===== config.mk =====
export PLATFORM = asap7
export DESIGN_NAME = seven_seg_scan_driver_flat
export DESIGN_NICKNAME = d
export VERILOG_FILES = /design/src/rtl/seven_seg_scan_driver_if.sv /design/src/rtl/seven_seg_scan_driver.sv /design/src/flat_wrapper.sv
export SDC_FILE = /design/constraint.sdc
export NUM_CORES = 1
export LEC_CHECK = 0
export BUFFER_PORTS_ARGS = -buffer_cell BUFx2_ASAP7_75t_R
export CAP_MARGIN = 20
export CORE_MARGIN = 1.2
export CORE_UTILIZATION = 55
export CORNER = WC
export CTS_BUF_LIST = BUFx4_ASAP7_75t_R
export DETAILED_ROUTE_END_ITERATION = 12
export GPL_ROUTABILITY_DRIVEN = 0
export HOLD_SLACK_MARGIN = 6.0
export PLACE_DENSITY = 0.87
export SYNTH_ARGS = -nofsm -noshare
export SYNTH_HDL_FRONTEND = slang
export SYNTH_SLANG_ARGS = --single-unit

===== constraint.sdc =====
# times in ps, capacitances in fF
create_clock -name clk -period 580 [get_ports clk]
set_input_delay 87 -clock clk [delete_from_list [all_inputs] [get_ports clk]]
set_output_delay 87 -clock clk [all_outputs]
set_load 5 [all_outputs]

===== src/rtl/seven_seg_scan_driver_if.sv =====
// Datapath-to-display bus for seven_seg_scan_driver.
// master: producer of digit values (datapath / testbench).
// slave : the scan driver itself.
interface seven_seg_scan_driver_if #(
    parameter int DIGITS = 4
);
    logic [4*DIGITS-1:0] value;
    logic [DIGITS-1:0]   dp;
    logic [DIGITS-1:0]   blank;
    logic                load;
    logic [6:0]          seg_n;
    logic                dp_n;
    logic [DIGITS-1:0]   an_n;
    logic                frame_tick;

    modport master (
        output value, dp, blank, load,
        input  seg_n, dp_n, an_n, frame_tick
    );

    modport slave (
        input  value, dp, blank, load,
        output seg_n, dp_n, an_n, frame_tick
    );
endinterface


===== src/rtl/seven_seg_scan_driver.sv =====
// Time-multiplexed common-anode seven-segment scan driver.
// Digits are scanned round-robin, CLK_DIV cycles per slot, with the first
// GUARD cycles of each slot dark to avoid ghosting. Inputs are captured into
// a pending buffer and promoted to the display buffer only at frame end, so
// a frame never mixes old and new digits.
// Optional: define LEADING_ZERO_BLANK_EN to auto-blank leading zero digits.
module seven_seg_scan_driver #(
    parameter int DIGITS  = 4,
    parameter int CLK_DIV = 50000,
    parameter int GUARD   = 2
) (
    input logic                    clk,
    input logic                    rst_n,
    seven_seg_scan_driver_if.slave bus
);
    localparam int CNT_W = $clog2(CLK_DIV);
    localparam int IDX_W = (DIGITS > 1) ? $clog2(DIGITS) : 1;
    localparam logic [CNT_W-1:0] CNT_LAST = CNT_W'(CLK_DIV - 1);
    localparam logic [IDX_W-1:0] IDX_LAST = IDX_W'(DIGITS - 1);

    typedef logic [DIGITS-1:0][3:0] nib_t;

    logic [CNT_W-1:0]  div_cnt;
    logic [IDX_W-1:0]  idx;
    nib_t              disp_val, pend_val;
    logic [DIGITS-1:0] disp_dp, disp_blank, pend_dp, pend_blank;
    logic              pend_valid;

    logic              slot_end, frame_end;
    logic [DIGITS-1:0] lz_blank;
    logic              in_guard, blanked;
    logic [DIGITS-1:0] an_d;
    logic [6:0]        seg_d;
    logic              dp_d;

    assign slot_end  = (div_cnt == CNT_LAST);
    assign frame_end = slot_end && (idx == IDX_LAST);

    // Active-low glyphs {g,f,e,d,c,b,a}; b and d are lower case.
    function automatic logic [6:0] glyph(input logic [3:0] nib);
        case (nib)
            4'h0: glyph = 7'h40;
            4'h1: glyph = 7'h79;
            4'h2: glyph = 7'h24;
            4'h3: glyph = 7'h30;
            4'h4: glyph = 7'h19;
            4'h5: glyph = 7'h12;
            4'h6: glyph = 7'h02;
            4'h7: glyph = 7'h78;
            4'h8: glyph = 7'h00;
            4'h9: glyph = 7'h10;
            4'hA: glyph = 7'h08;
            4'hB: glyph = 7'h03;
            4'hC: glyph = 7'h46;
            4'hD: glyph = 7'h21;
            4'hE: glyph = 7'h06;
            default: glyph = 7'h0E;
        endcase
    endfunction

    // Slot divider and digit index; scanning always restarts at digit 0.
    always_ff @(posedge clk or negedge rst_n) begin
        if (!rst_n) begin
            div_cnt <= '0;
            idx     <= '0;
        end else if (slot_end) begin
            div_cnt <= '0;
            idx     <= (idx == IDX_LAST) ? '0 : idx + IDX_W'(1);
        end else begin
            div_cnt <= div_cnt + CNT_W'(1);
        end
    end

    // Double buffer: last load in a frame wins; a load in the frame-end
    // cycle bypasses pending so it is shown in the very next frame.
    always_ff @(posedge clk or negedge rst_n) begin
        if (!rst_n) begin
            pend_val   <= '0;
            pend_dp    <= '0;
            pend_blank <= '0;
            pend_valid <= 1'b0;
            disp_val   <= '0;
            disp_dp    <= '0;
            disp_blank <= '0;
        end else begin
            if (bus.load) begin
                pend_val   <= nib_t'(bus.value);
                pend_dp    <= bus.dp;
                pend_blank <= bus.blank;
            end
            if (frame_end) begin
                pend_valid <= 1'b0;
                if (bus.load) begin
                    disp_val   <= nib_t'(bus.value);
                    disp_dp    <= bus.dp;
                    disp_blank <= bus.blank;
                end else if (pend_valid) begin
                    disp_val   <= pend_val;
                    disp_dp    <= pend_dp;
                    disp_blank <= pend_blank;
                end
            end else if (bus.load) begin
                pend_valid <= 1'b1;
            end
        end
    end

`ifdef LEADING_ZERO_BLANK_EN
    // Digit k>0 goes dark when it and every digit above it are zero.
    always_comb begin : lzb
        logic zero_above;
        zero_above = 1'b1;
        lz_blank   = '0;
        for (int k = DIGITS - 1; k >= 1; k--) begin
            zero_above  = zero_above & (disp_val[k] == 4'h0);
            lz_blank[k] = zero_above;
        end
    end
`else
    assign lz_blank = '0;
`endif

    // Next output values for the current (div_cnt, idx) position.
    always_comb begin
        in_guard = (int'(div_cnt) < GUARD);
        blanked  = disp_blank[idx] | lz_blank[idx];
        an_d     = in_guard ? '1 : ~(DIGITS'(1) << idx);
        seg_d    = (in_guard || blanked) ? 7'h7F : glyph(disp_val[idx]);
        dp_d     = in_guard || blanked || !disp_dp[idx];
    end

    // Registered pin drivers; frame_tick lines up with the last slot's outputs.
    always_ff @(posedge clk or negedge rst_n) begin
        if (!rst_n) begin
            bus.an_n       <= '1;
            bus.seg_n      <= 7'h7F;
            bus.dp_n       <= 1'b1;
            bus.frame_tick <= 1'b0;
        end else begin
            bus.an_n       <= an_d;
            bus.seg_n      <= seg_d;
            bus.dp_n       <= dp_d;
            bus.frame_tick <= frame_end;
        end
    end
endmodule


===== src/flat_wrapper.sv =====
// flat-port wrapper written by rule: the top's interface ports become plain ports
module seven_seg_scan_driver_flat 
#(
    parameter int DIGITS  = 4,
    parameter int CLK_DIV = 50000,
    parameter int GUARD   = 2
)
  (clk, rst_n, bus_value, bus_dp, bus_blank, bus_load, bus_seg_n, bus_dp_n, bus_an_n, bus_frame_tick);
  seven_seg_scan_driver_if #(.DIGITS(DIGITS)) bus_i ();
  input logic clk;
  input logic rst_n;
  input wire logic [$bits(bus_i.value)-1:0] bus_value;
  input wire logic [$bits(bus_i.dp)-1:0] bus_dp;
  input wire logic [$bits(bus_i.blank)-1:0] bus_blank;
  input wire logic [$bits(bus_i.load)-1:0] bus_load;
  output wire logic [$bits(bus_i.seg_n)-1:0] bus_seg_n;
  output wire logic [$bits(bus_i.dp_n)-1:0] bus_dp_n;
  output wire logic [$bits(bus_i.an_n)-1:0] bus_an_n;
  output wire logic [$bits(bus_i.frame_tick)-1:0] bus_frame_tick;
  assign bus_i.value = bus_value;
  assign bus_i.dp = bus_dp;
  assign bus_i.blank = bus_blank;
  assign bus_i.load = bus_load;
  assign bus_seg_n = bus_i.seg_n;
  assign bus_dp_n = bus_i.dp_n;
  assign bus_an_n = bus_i.an_n;
  assign bus_frame_tick = bus_i.frame_tick;
  seven_seg_scan_driver #(.DIGITS(DIGITS), .CLK_DIV(CLK_DIV), .GUARD(GUARD)) u_core (.clk(clk), .rst_n(rst_n), .bus(bus_i));
endmodule

==> results.md, run 1 <==
| Stage | Quantity | This run |
| --- | --- | --- |
| run status | Status | finished clean |
| worst setup path | Destination of the worst register-to-register timing path | u_core.disp_val[9]$_DFFE_PN0P_ |
| global routing | Total global-route track usage | 7.14% |
| synth | Synth cell types | 33 |
| cells and area | Final non-filler cell area | 64.0 um2 |
| clocking | Number of buffers on the longest clock path | 2 |
| synth | Synthesis warning total | 1 |
| clocking | Count of hold buffers inserted by post-cts repair | 0 |
| routing | Wire length on M4 | 90 um |
| die | Width of the die | 12.4 um |
| timing | Fin Setup TNS | 0 ps |
| worst setup path | Setup slack on the worst flop-to-flop path | 72 ps |
| cells and area | Final core area utilization | 66.3% |
| timing | Count of final setup violators | 0 |
| synth | Per-instance average area after synthesis | 0.163 um2 |
| worst setup path | Critical path data required time | 644 ps |
| routing | Routed wire per std cell | 1.58 um |
| routing | M3 wire length | 416 um |
| die | Die Ht | 12.4 um |
| placed design | Placed Instances | 516 |
| global routing | Global-route wire length before repair | 1440 um |
| cells and area | Filler cell count | 492 |
| worst setup path | Worst flop-to-flop path startpoint | u_core.div_cnt[1]$_DFF_PN0_ |
| cells and area | Area of combinational cells with multiple inputs | 22.1 um2 |
| synth | Flip-flop and latch count after synthesis | 80 |
| worst setup path | Arrival @ worst endpoint | 572 ps |
| placed design | Number of port buffers | 39 |
| clocking | Post-CTS Setup Inserts | 0 |
| timing | Post-route fraction of the period consumed by the critical path | 87.6% |
| power and ir drop | Worst vdd rail ir drop | 0.00166 V |
| die | Std-Cell Core Area | 96.6 um2 |
| worst setup path | R2R cell count | 5 |
| routing | DRT Wirelength | 843 um |
| timing | Highest attainable clock frequency | 1970 MHz |
| cells and area | Sequential cell area | 30.3 um2 |
| power and ir drop | Leakage dissipation | 563 nW |
| cells and area | Synth-to-Final Area Change | 16.0% |
| placed design | DP HPWL | 617 um |
| cells and area | Final cell count without fillers | 532 |
| clocking | Clock latency on the worst-skew pair | 93 ps |
| die | Count of boundary I/O pins | 40 |
| routing | Remaining DRCs | 0 |
| timing | Setup repair after global routing missed its margin | false |
| timing | Hold violation total from the final report | 0 |
| cells and area | Final #Nets | 482 |
| cells and area | Number of antenna repair diodes | 0 |
| die | Die footprint | 154 um2 |
| timing | Fin Clk Skew | 7.05 ps |
| worst hold path | Type of the worst min-delay path | input port to register |
| power and ir drop | Areal power density over the cells | 3330 mW/mm2 |
| routing | Routed length on M2 | 303 um |
| worst setup path | Worst setup startpoint | u_core.div_cnt[1]$_DFF_PN0_ |
| clocking | H-tree depth | 3 |
| synth | Post-synthesis instance area | 55.2 um2 |
| clocking | Clock input transition at the sequential cells of the worst setup and hold paths | 39 ps |
| timing | Number of max-slew violations in the final report | 0 |
| worst setup path | Worst path slowest cell | DFFASRHQNx1_ASAP7_75t_R |
| worst setup path | Critical path class | register to register |
| die | Row Count | 36 |
| global routing | Maximum number of pins on one net before global-route repair | 59 |
| flow run | Max-Cap Viols | 0 |
| worst setup path | Biggest fanout along the worst timing path | 48 |
| clocking | Num CTS Buffers | 9 |
| global routing | Grt total ovfl | 0 |
| routing | Via Count | 3442 |
| die | Initial Util | 57.2% |
| worst setup path | Endpoint kind of the worst setup timing path | register |
| clocking | Total of cells resized after clock tree synthesis | 0 |
| clocking | Cell at the root of the clock tree | BUFx4_ASAP7_75t_R |
| timing | Slew of the pin with the lowest slew margin | 233 ps |
| routing | Count of nets left with antenna violations after detail routing | 0 |
| clocking | TritonCTS clock tree | done |
| worst setup path | Launching element type of the critical path | register |
| timing | Normalized max-slew margin | 27.0% |
| worst setup path | Destination of the critical timing path | u_core.disp_val[9]$_DFFE_PN0P_ |
| global routing | Via count of the first global-routing pass | 3309 |
| routing | Pre-Repair DR Iteration Count | 4 |
| worst setup path | Biggest cell delay along the critical path | 124 ps |
| placed design | Standard cell area after detailed placement | 62.5 um2 |
| worst setup path | Cells along the critical path | OR4x1, OR5x1, BUFx5, NAND2x1, OA21x2 |
| synth | Sequential-to-total area share from yosys stat | 54.9% |
| synth | Cell count after synthesis | 338 |
| clocking | Sink Count | 80 |
| cells and area | Fraction of final layout cells sized beyond drive strength 1 | 29.1% |
| routing | Vias/cell | 6.47 |
| routing | Detailed router's first-iteration violation count | 142 |
| timing | Crit path time final | 508 ps |
[layout make-up]
cell class	instances	area share, %
tie cells	80	5.47
well taps	72	3.28
flip-flops and latches	80	47.4
clock buffers	9	1.43
repair buffers	44	5.17
clock inverters	7	0.911
inverters	27	1.87
multi-input cells	213	34.5
[where the power goes]
part           internal (mW)  switching, mW
registers              0.105        0.00386
logic                 0.0142         0.0179
clock network         0.0265         0.0449
total                  0.146         0.0667
[state kept, by name, indices dropped and copies added, names as in the netlist]
| register | flops |
|---|---|
| u_core.disp_blank | 4 |
| u_core.bus.dp_n | 1 |
| u_core.idx | 2 |
| u_core.pend_blank | 4 |
| u_core.div_cnt | 16 |
| u_core.bus.seg_n | 7 |
| u_core.pend_val | 16 |
| u_core.disp_dp | 4 |
| u_core.disp_val | 16 |
| u_core.pend_valid | 1 |
| u_core.bus.frame_tick | 1 |
| u_core.bus.an_n | 4 |
| u_core.pend_dp | 4 |
[critical path, delay by kind of cell, from the launching register on]
| family | cells | cell delay (ps) |
|---|---|---|
| buffers and inverters | 1 | 68 |
| and+or+nand+nor | 3 | 224 |
| DFF | 1 | 124 |
| AOI/OAI and AO/OA | 1 | 38 |
[layout by cell type, fill, tap and decap left out, drive strengths merged, types with 4 or more instances in the layout]
master	netlist	routed
AO211	6	6
OA21	24	24
NAND2	34	34
NOR2	27	27
XOR2	9	9
OR3	9	9
BUF	17	53
OR4	7	7
OR2	6	6
DFFASRHQN	80	80
AND4	6	6
TIEHI	1	80
OR5	4	4
AND2	16	16
INV	27	34
AND3	9	9
AO21	31	31
OA211	7	7
[cell usage after synthesis (all sizes together)]
library cell	instances	area [um2]
AND2	16	1.46
AO21	31	2.71
NAND2	34	2.97
MAJ	1	0.131
OA21	24	2.45
OR4	7	0.714
AOI22	1	0.146
OA211	7	0.816
TIEHI	1	0.0437
AND5	2	0.233
AND4	6	0.612
AOI211	1	0.175
OR3	9	0.787
XOR2	9	1.44
AO221	3	0.437
AO31	1	0.233
XNOR2	3	0.481
DFFASRHQN	80	30.3
AND3	9	0.787
OR5	4	0.467
NAND3	1	0.160
AOI21	3	0.350
OAI21	2	0.233
INV	27	1.20
AO211	6	1.40
BUF	17	1.55
OR2	6	0.525
NOR2	27	2.36
[cell families after synthesis]
group / synth area share [%]
AND/OR/NAND/NOR: 20.1
flip-flops: 54.9
AO/OA/AOI/OAI: 16.2
buffers and inverters: 4.97
XOR/XNOR: 3.49
adder cells (fa/ha/maj): 0.238
other: 0.0792
[metal layers]
metal	part of all wire [%]	up-vias	global-route usage (%)
M6	0	0	0
M1	-	1291	-
M4	11	32	2.91
M2	36	1909	15.6
M7	0	-	0
M5	3.7	0	2.59
M3	49	210	14.1
[how the worst min path moves through the flow]
| stage | from | to | slack, ps | cells after the start |
|---|---|---|---|---|
| final | bus_value[12] | u_core.pend_val[12]$_DFFE_PN0P_ | 21 | 2 |
| after floorplan | rst_n | u_core.bus.an_n[0]$_DFF_PN1_ | 44 | 0 |
| after detailed placement | u_core.pend_valid$_DFFE_PN0P_ | u_core.pend_valid$_DFFE_PN0P_ | 92 | 1 |
| after CTS | bus_value[12] | u_core.pend_val[12]$_DFFE_PN0P_ | 19 | 2 |
| after global routing | bus_value[12] | u_core.pend_val[12]$_DFFE_PN0P_ | 15 | 2 |
| after global placement | u_core.pend_valid$_DFFE_PN0P_ | u_core.pend_valid$_DFFE_PN0P_ | 85 | 1 |
[per-stage QoR]
step	worst slack, ps	hold slack [ps]	total power, mW
after floorplan	117	44.2	0.136
after CTS	83.2	18.7	0.215
after global routing	67.8	14.8	0.221
final	72.1	21.5	0.213
after global placement	94.0	85.0	0.144
after detailed placement	91.8	91.9	0.144
Power figures use the tool's default switching activity.
==> run 2, diff against run 1 <==
Settings changed: CELL_PAD_IN_SITES_DETAIL_PLACEMENT set to 1, CELL_PAD_IN_SITES_GLOBAL_PLACEMENT set to 1, CORE_UTILIZATION 55 to 51, PLACE_DENSITY 0.87 to 0.95.
==> run 2 against run 1 <==
Net effect:
- first-iteration DRC count fell by 44%
- total power about the same
- die area grew 6.3%
- non-clock buffer count increased by 1
- core utilization shrank 4.1 points
- worst setup slack got worse by 4.3 ps
- sequential share of layout area decreased by 0.065 points
- cell count up 0.38%
- global-route usage is 0.39 points higher
==> results.md, run 2 (synthesis gave the netlist of run 1 again) <==
| Stage | Quantity | This run | Delta |
| --- | --- | --- | --- |
| run status | Status | finished clean |  |
| timing | Crit path time final | 512 ps | +4.29 ps |
| clocking | TritonCTS clock tree | done |  |
| placed design | DP HPWL | 715 um | +16% |
| timing | Setup repair after global routing missed its margin | false |  |
| cells and area | Fraction of final layout cells sized beyond drive strength 1 | 29.1% | unchanged |
| cells and area | Final #Nets | 483 | +0.21% |
| worst hold path | HP Start | bus_dp[0] |  |
| routing | Routed wire per std cell | 1.83 um | +15% |
| timing | Post-route fraction of the period consumed by the critical path | 88.3% | +0.74 points |
| routing | Detailed router's first-iteration violation count | 79 | -44% |
| routing | Vias/cell | 6.41 | -0.92% |
| global routing | Total global-route track usage | 7.53% | +0.39 points |
| die | Row Count | 37 | +2.8% |
| worst hold path | Type of the worst min-delay path | input port to register |  |
| worst setup path | Arrival @ worst endpoint | 577 ps | +5 ps |
| die | Die footprint | 164 um2 | +6.3% |
| worst hold path | Hold path cells | 2 | unchanged |
| die | Std-Cell Core Area | 103 um2 | +6.7% |
| worst setup path | Destination of the worst register-to-register timing path | u_core.disp_blank[1]$_DFFE_PN0P_ |  |
| worst setup path | R2R cell count | 5 | unchanged |
| worst setup path | Setup slack on the worst flop-to-flop path | 68 ps | -4 ps |
| routing | Routed length on M2 | 362 um | +19% |
| placed design | Number of port buffers | 39 | unchanged |
| power and ir drop | Leakage dissipation | 563 nW | about the same |
| clocking | Clock latency on the worst-skew pair | 93 ps | about the same |
| cells and area | Final cell count without fillers | 534 | +0.38% |
| power and ir drop | Areal power density over the cells | 3330 mW/mm2 | -0.18% |
| cells and area | Synth-to-Final Area Change | 16.1% |  |
| cells and area | Number of antenna repair diodes | 0 | unchanged |
| worst setup path | Worst flop-to-flop path startpoint | u_core.div_cnt[1]$_DFF_PN0_ |  |
| cells and area | Largest registers ranked by flip-flop count | u_core.disp_val (16), u_core.div_cnt (16), u_core.pend_val (16) |  |
| routing | Pre-Repair DR Iteration Count | 4 | unchanged |
| timing | Highest attainable clock frequency | 1950 MHz | -0.84% |
| clocking | Number of buffers on the longest clock path | 2 | unchanged |
| routing | DRT Wirelength | 977 um | +16% |
| die | Die Ht | 12.8 um | +3.1% |
| timing | Fin Clk Skew | 7.12 ps | +0.0734 ps |
| routing | M3 wire length | 504 um | +21% |
| clocking | Cell at the root of the clock tree | BUFx4_ASAP7_75t_R |  |
| timing | Hold WS | 23.0 ps | +1.55 ps |
| routing | Remaining DRCs | 0 | unchanged |
| global routing | Maximum number of pins on one net before global-route repair | 56 | -5.1% |
| clocking | H-tree depth | 3 | unchanged |
| clocking | Clock input transition at the sequential cells of the worst setup and hold paths | 38 ps | -2 ps |
| timing | Hold violation total from the final report | 0 | unchanged |
| worst setup path | Worst setup startpoint | u_core.div_cnt[1]$_DFF_PN0_ |  |
| routing | Wire length on M4 | 81 um | -10% |
| cells and area | Final non-filler cell area | 64.1 um2 | +0.14% |
| global routing | Global-route wire length before repair | 1620 um | +12% |
| clocking | Sink Count | 80 | unchanged |
| cells and area | Filler cell count | 736 | +50% |
| clocking | Count of hold buffers inserted by post-cts repair | 0 | unchanged |
| clocking | Total of cells resized after clock tree synthesis | 0 | unchanged |
| placed design | Placed Instances | 519 | +0.58% |
| worst setup path | Endpoint kind of the worst setup timing path | register |  |
| cells and area | Sequential cell area | 30.3 um2 | unchanged |
| timing | Number of max-slew violations in the final report | 0 | unchanged |
| placed design | Standard cell area after detailed placement | 62.7 um2 | +0.26% |
| global routing | Via count of the first global-routing pass | 3444 | +4.1% |
| worst setup path | Critical path class | register to register |  |
| power and ir drop | Worst vdd rail ir drop | 0.00117 V | -30% |
| die | Initial Util | 53.6% | -3.6 points |
| die | Width of the die | 12.8 um | +3.1% |
| worst setup path | Critical path data required time | 645 ps | about the same |
| clocking | Num CTS Buffers | 9 | unchanged |
| worst hold path | Hold path endpoint | u_core.pend_dp[0]$_DFFE_PN0P_ |  |
| routing | Count of nets left with antenna violations after detail routing | 0 | unchanged |
| timing | Normalized max-slew margin | 29.5% | +2.5 points |
| timing | Slew of the pin with the lowest slew margin | 226 ps | -7.89 ps |
| worst setup path | Biggest fanout along the worst timing path | 48 | unchanged |
| global routing | Grt total ovfl | 0 | unchanged |
| timing | Fin Setup TNS | 0 ps | unchanged |
| cells and area | Area of combinational cells with multiple inputs | 22.1 um2 | unchanged |
| power and ir drop | Overall power after layout | 213 uW | about the same |
| cells and area | Most frequent cells in the layout | DFFASRHQNx1_ASAP7_75t_R, TIEHIx1_ASAP7_75t_R, BUFx2_ASAP7_75t_R |  |
| routing | Via Count | 3423 | -0.55% |
| flow run | Max-Cap Viols | 0 | unchanged |
| worst setup path | Launching element type of the critical path | register |  |
| die | Count of boundary I/O pins | 40 | unchanged |
| timing | Count of final setup violators | 0 | unchanged |
| clocking | Post-CTS Setup Inserts | 0 | unchanged |
==> run 2: how the worst max path moves through the flow <==
stage                                        to  slack, ps
6_report       u_core.disp_blank[1]$_DFFE_PN0P_         68
5_1_grt        u_core.disp_blank[1]$_DFFE_PN0P_         61
4_1_cts        u_core.disp_blank[1]$_DFFE_PN0P_         81
3_5_place_dp       u_core.div_cnt[15]$_DFF_PN0_         89
3_3_place_gp       u_core.div_cnt[15]$_DFF_PN0_         95
2_1_floorplan      u_core.div_cnt[15]$_DFF_PN0_        117
==> run 2: metrics by stage <==
stage | setup WS (ps) | utilization (%)
floorplan | 117 | -
global placement | 94.5 | 60.8
detailed placement | 89.1 | 60.8
CTS | 81.4 | 62.2
global route | 60.9 | 62.2
finish | 67.8 | 62.2
==> run 2: layer usage <==
metal / vias to the layer above / track usage, % / part of all wire, %
M5: 0 / 2.59 / 2.9
M3: 179 / 15.6 / 52
M7: - / 0 / 0
M4: 25 / 2.42 / 8.3
M2: 1927 / 16.3 / 37
M1: 1292 / - / -
M6: 0 / 0 / 0
==> run 2: power breakdown <==
group	internal, mW	switching, mW
clock network	0.0275	0.0432
registers	0.105	0.00394
logic	0.0143	0.0184
==> run 2: critical path: stages (launching register included) <==
cell                     delay (ps)
DFFASRHQNx1_ASAP7_75t_R         123
OR4x1_ASAP7_75t_R               107
OR5x1_ASAP7_75t_R                80
BUFx5_ASAP7_75t_R                70
NAND2x1_ASAP7_75t_R              40
OA21x2_ASAP7_75t_R               38
==> run 2: cell type report <==
class	count	area share [%]
Inverter	27	1.86
Sequential cell	80	47.3
Clock buffer	10	1.59
Multi-Input combinational cell	213	34.5
Tie cell	80	5.46
Tap cell	74	3.37
Timing Repair Buffer	45	5.32
Clock inverter	5	0.637
==> run 3, diff against run 2 <==
Settings changed: CORE_MARGIN 1.2 to 1.5.
==> run 3 against run 2 <==
Net effect:
- non-clock buffer count unchanged
- worst setup slack improved by 19 ps
- via count decreased by 0.47%
- clock power increased by 0.8%
- global-route usage decreased by 0.46 points
- hold slack got worse by 1.5 ps
- die area increased by 9.6%
- count of clock-buffer cells in the layout unchanged
- sequential cell count unchanged
- core utilization decreased by 1.9 points
==> results.md, run 3 (synthesis gave the netlist of run 1 again) <==
| Stage | Quantity | This run | Delta |
| --- | --- | --- | --- |
| timing | Number of max-slew violations in the final report | 0 | unchanged |
| global routing | M4 demand-to-capacity share in global routing | 2.16% | -0.26 points |
| clocking | Sink Count | 80 | unchanged |
| worst hold path | Type of the worst min-delay path | input port to register |  |
| global routing | Grt total ovfl | 0 | unchanged |
| global routing | Via count of the first global-routing pass | 3373 | -2.1% |
| routing | Vias/cell | 6.34 | -1.0% |
| worst setup path | Destination of the critical timing path | u_core.disp_blank[0]$_DFFE_PN0P_ |  |
| routing | Detailed router's first-iteration violation count | 106 | +34% |
| clocking | Clock input transition at the sequential cells of the worst setup and hold paths | 38 ps | about the same |
| clocking | Num CTS Buffers | 9 | unchanged |
| global routing | Global-route wire length before repair | 1640 um | +1.5% |
| timing | Hold violation total from the final report | 0 | unchanged |
| cells and area | Fraction of final layout cells sized beyond drive strength 1 | 29.3% | +0.15 points |
| cells and area | Largest registers ranked by flip-flop count | u_core.disp_val (16), u_core.div_cnt (16), u_core.pend_val (16) |  |
| global routing | M2 Usage GRT | 14.7% | -1.5 points |
| worst setup path | Destination of the worst register-to-register timing path | u_core.disp_blank[0]$_DFFE_PN0P_ |  |
| clocking | Post-CTS Setup Inserts | 0 | unchanged |
| timing | Highest attainable clock frequency | 2030 MHz | +3.8% |
| die | Width of the die | 13.4 um | +4.7% |
| timing | Normalized max-slew margin | 22.7% | -6.8 points |
| routing | Routed wire per std cell | 1.87 um | +2.3% |
| die | Die Ht | 13.4 um | +4.7% |
| worst hold path | HP Start | bus_dp[3] |  |
| timing | Crit path time final | 493 ps | -18.8 ps |
| timing | Fin Clk Skew | 5.92 ps | -1.20 ps |
| power and ir drop | Areal power density over the cells | 3330 mW/mm2 | +0.16% |
| worst setup path | Arrival @ worst endpoint | 560 ps | -17 ps |
| clocking | TritonCTS clock tree | done |  |
| die | Count of boundary I/O pins | 40 | unchanged |
| clocking | Count of hold buffers inserted by post-cts repair | 0 | unchanged |
| worst setup path | Worst flop-to-flop path startpoint | u_core.div_cnt[1]$_DFF_PN0_ |  |
| worst setup path | Biggest fanout along the worst timing path | 48 | unchanged |
| routing | Count of nets left with antenna violations after detail routing | 0 | unchanged |
| cells and area | Synth-to-Final Area Change | 16.2% | about the same |
| worst setup path | Launching element type of the critical path | register |  |
| worst setup path | Worst setup startpoint | u_core.div_cnt[1]$_DFF_PN0_ |  |
| clocking | Total of cells resized after clock tree synthesis | 0 | unchanged |
| timing | Slew of the pin with the lowest slew margin | 247 ps | +21.8 ps |
| timing | Hold WS | 21.6 ps | -1.47 ps |
| routing | DRT Wirelength | 1010 um | +2.9% |
| clocking | Clock latency on the worst-skew pair | 94 ps | about the same |
| clocking | H-tree depth | 3 | unchanged |
| power and ir drop | Worst vdd rail ir drop | 0.00138 V | +18% |
| cells and area | Most frequent cells in the layout | DFFASRHQNx1_ASAP7_75t_R, TIEHIx1_ASAP7_75t_R, BUFx2_ASAP7_75t_R |  |
| global routing | Total global-route track usage | 7.07% | -0.46 points |
| cells and area | Number of antenna repair diodes | 0 | unchanged |
| worst setup path | Setup slack on the worst flop-to-flop path | 87 ps | +19 ps |
| routing | Pre-Repair DR Iteration Count | 3 | -1 |
| timing | Setup repair after global routing missed its margin | false |  |
| timing | Count of final setup violators | 0 | unchanged |
| clocking | Cell at the root of the clock tree | BUFx4_ASAP7_75t_R |  |
| worst setup path | Critical path data required time | 646 ps | +2 ps |
| clocking | Number of buffers on the longest clock path | 2 | unchanged |
| cells and area | Final #Nets | 483 | unchanged |
| worst setup path | Endpoint kind of the worst setup timing path | register |  |
| timing | Fin Setup TNS | 0 ps | unchanged |
| global routing | Global-route layer with the greatest usage | M2 |  |
| routing | Via Count | 3407 | -0.47% |
| die | Std-Cell Core Area | 106 um2 | +3.2% |
| flow run | Max-Cap Viols | 0 | unchanged |
| die | Initial Util | 51.9% | -1.7 points |
| worst setup path | Critical path class | register to register |  |
| die | Row Count | 38 | +2.7% |
| worst setup path | R2R cell count | 5 | unchanged |
| die | Die footprint | 180 um2 | +9.6% |
| run status | Status | finished clean |  |
| placed design | Number of port buffers | 39 | unchanged |
| timing | Post-route fraction of the period consumed by the critical path | 85.1% | -3.2 points |
| global routing | Maximum number of pins on one net before global-route repair | 66 | +18% |
| placed design | DP HPWL | 714 um | -0.11% |
| global routing | M3 GRT Util | 14.7% | -0.90 points |
| power and ir drop | Leakage dissipation | 563 nW | about the same |
| routing | Remaining DRCs | 0 | unchanged |
==> run 3: cell types whose count changed in the layout (fill, tap and decap cells not counted) <==
| cell | change |
|---|---|
| INVx5_ASAP7_75t_R | -2 |
| BUFx2_ASAP7_75t_R | +1 |
| BUFx3_ASAP7_75t_R | -1 |
| INVx2_ASAP7_75t_R | +1 |
| INVx3_ASAP7_75t_R | +1 |
| INVx4_ASAP7_75t_R | +1 |
==> run 3: metrics by stage <==
| stage | cells | power (mW) | area (um2) | setup slack (ps) | utilization (%) |
|---|---|---|---|---|---|
| 3_5_place_dp | 521 | 0.145 | 62.7 | 94.0 | 59.0 |
| 2_1_floorplan | 417 | 0.136 | 58.7 | 117 | - |
| 5_1_grt | 537 | 0.221 | 64.2 | 73.1 | 60.3 |
| 4_1_cts | 537 | 0.215 | 64.2 | 91.0 | 60.3 |
| 6_report | 537 | 0.214 | 64.2 | 86.6 | 60.3 |
| 3_3_place_gp | 521 | 0.144 | 62.7 | 100 | 59.0 |
==> run 3: area by class of cell <==
cell class / count / area (um2)
Inverter: 27 / 1.20
Fill cell: 735 / 42.2
Tap cell: 76 / 2.22
Clock inverter: 6 / 0.423
Multi-Input combinational cell: 213 / 22.1
Sequential cell: 80 / 30.3
Timing Repair Buffer: 45 / 3.40
Tie cell: 80 / 3.50
Clock buffer: 10 / 1.02
==> run 3: how the worst min path moves through the flow <==
stage | to | slack [ps] | cells past startpoint
2_1_floorplan | u_core.bus.an_n[0]$_DFF_PN1_ | 44 | 0
3_3_place_gp | u_core.pend_valid$_DFFE_PN0P_ | 84 | 1
3_5_place_dp | u_core.pend_valid$_DFFE_PN0P_ | 86 | 1
4_1_cts | u_core.pend_dp[3]$_DFFE_PN0P_ | 18 | 2
5_1_grt | u_core.pend_val[10]$_DFFE_PN0P_ | 15 | 2
6_report | u_core.pend_dp[3]$_DFFE_PN0P_ | 22 | 2
==> run 3: critical path, cell delays in order, from the launching register on <==
cell	delay (ps)
DFFASRHQNx1_ASAP7_75t_R	122
OR4x1_ASAP7_75t_R	104
OR5x1_ASAP7_75t_R	77
BUFx5_ASAP7_75t_R	73
NAND2x1_ASAP7_75t_R	37
OA21x2_ASAP7_75t_R	38
==> run 3: power by group <==
group | switching (mW) | internal, mW | leakage, nW | total, mW
registers | 0.00392 | 0.105 | 196 | 0.110
clock network | 0.0439 | 0.0273 | 22.5 | 0.0713
logic | 0.0184 | 0.0142 | 344 | 0.0330
total | 0.0663 | 0.147 | 563 | 0.214
==> run 3: routing by layer <==
| layer | part of all wire (%) | wire [um] |
|---|---|---|
| M7 | 0 | 0 |
| M4 | 7.3 | 73 |
| M2 | 36 | 366 |
| M3 | 53 | 529 |
| M5 | 3.4 | 34 |
| M6 | 0 | 0 |
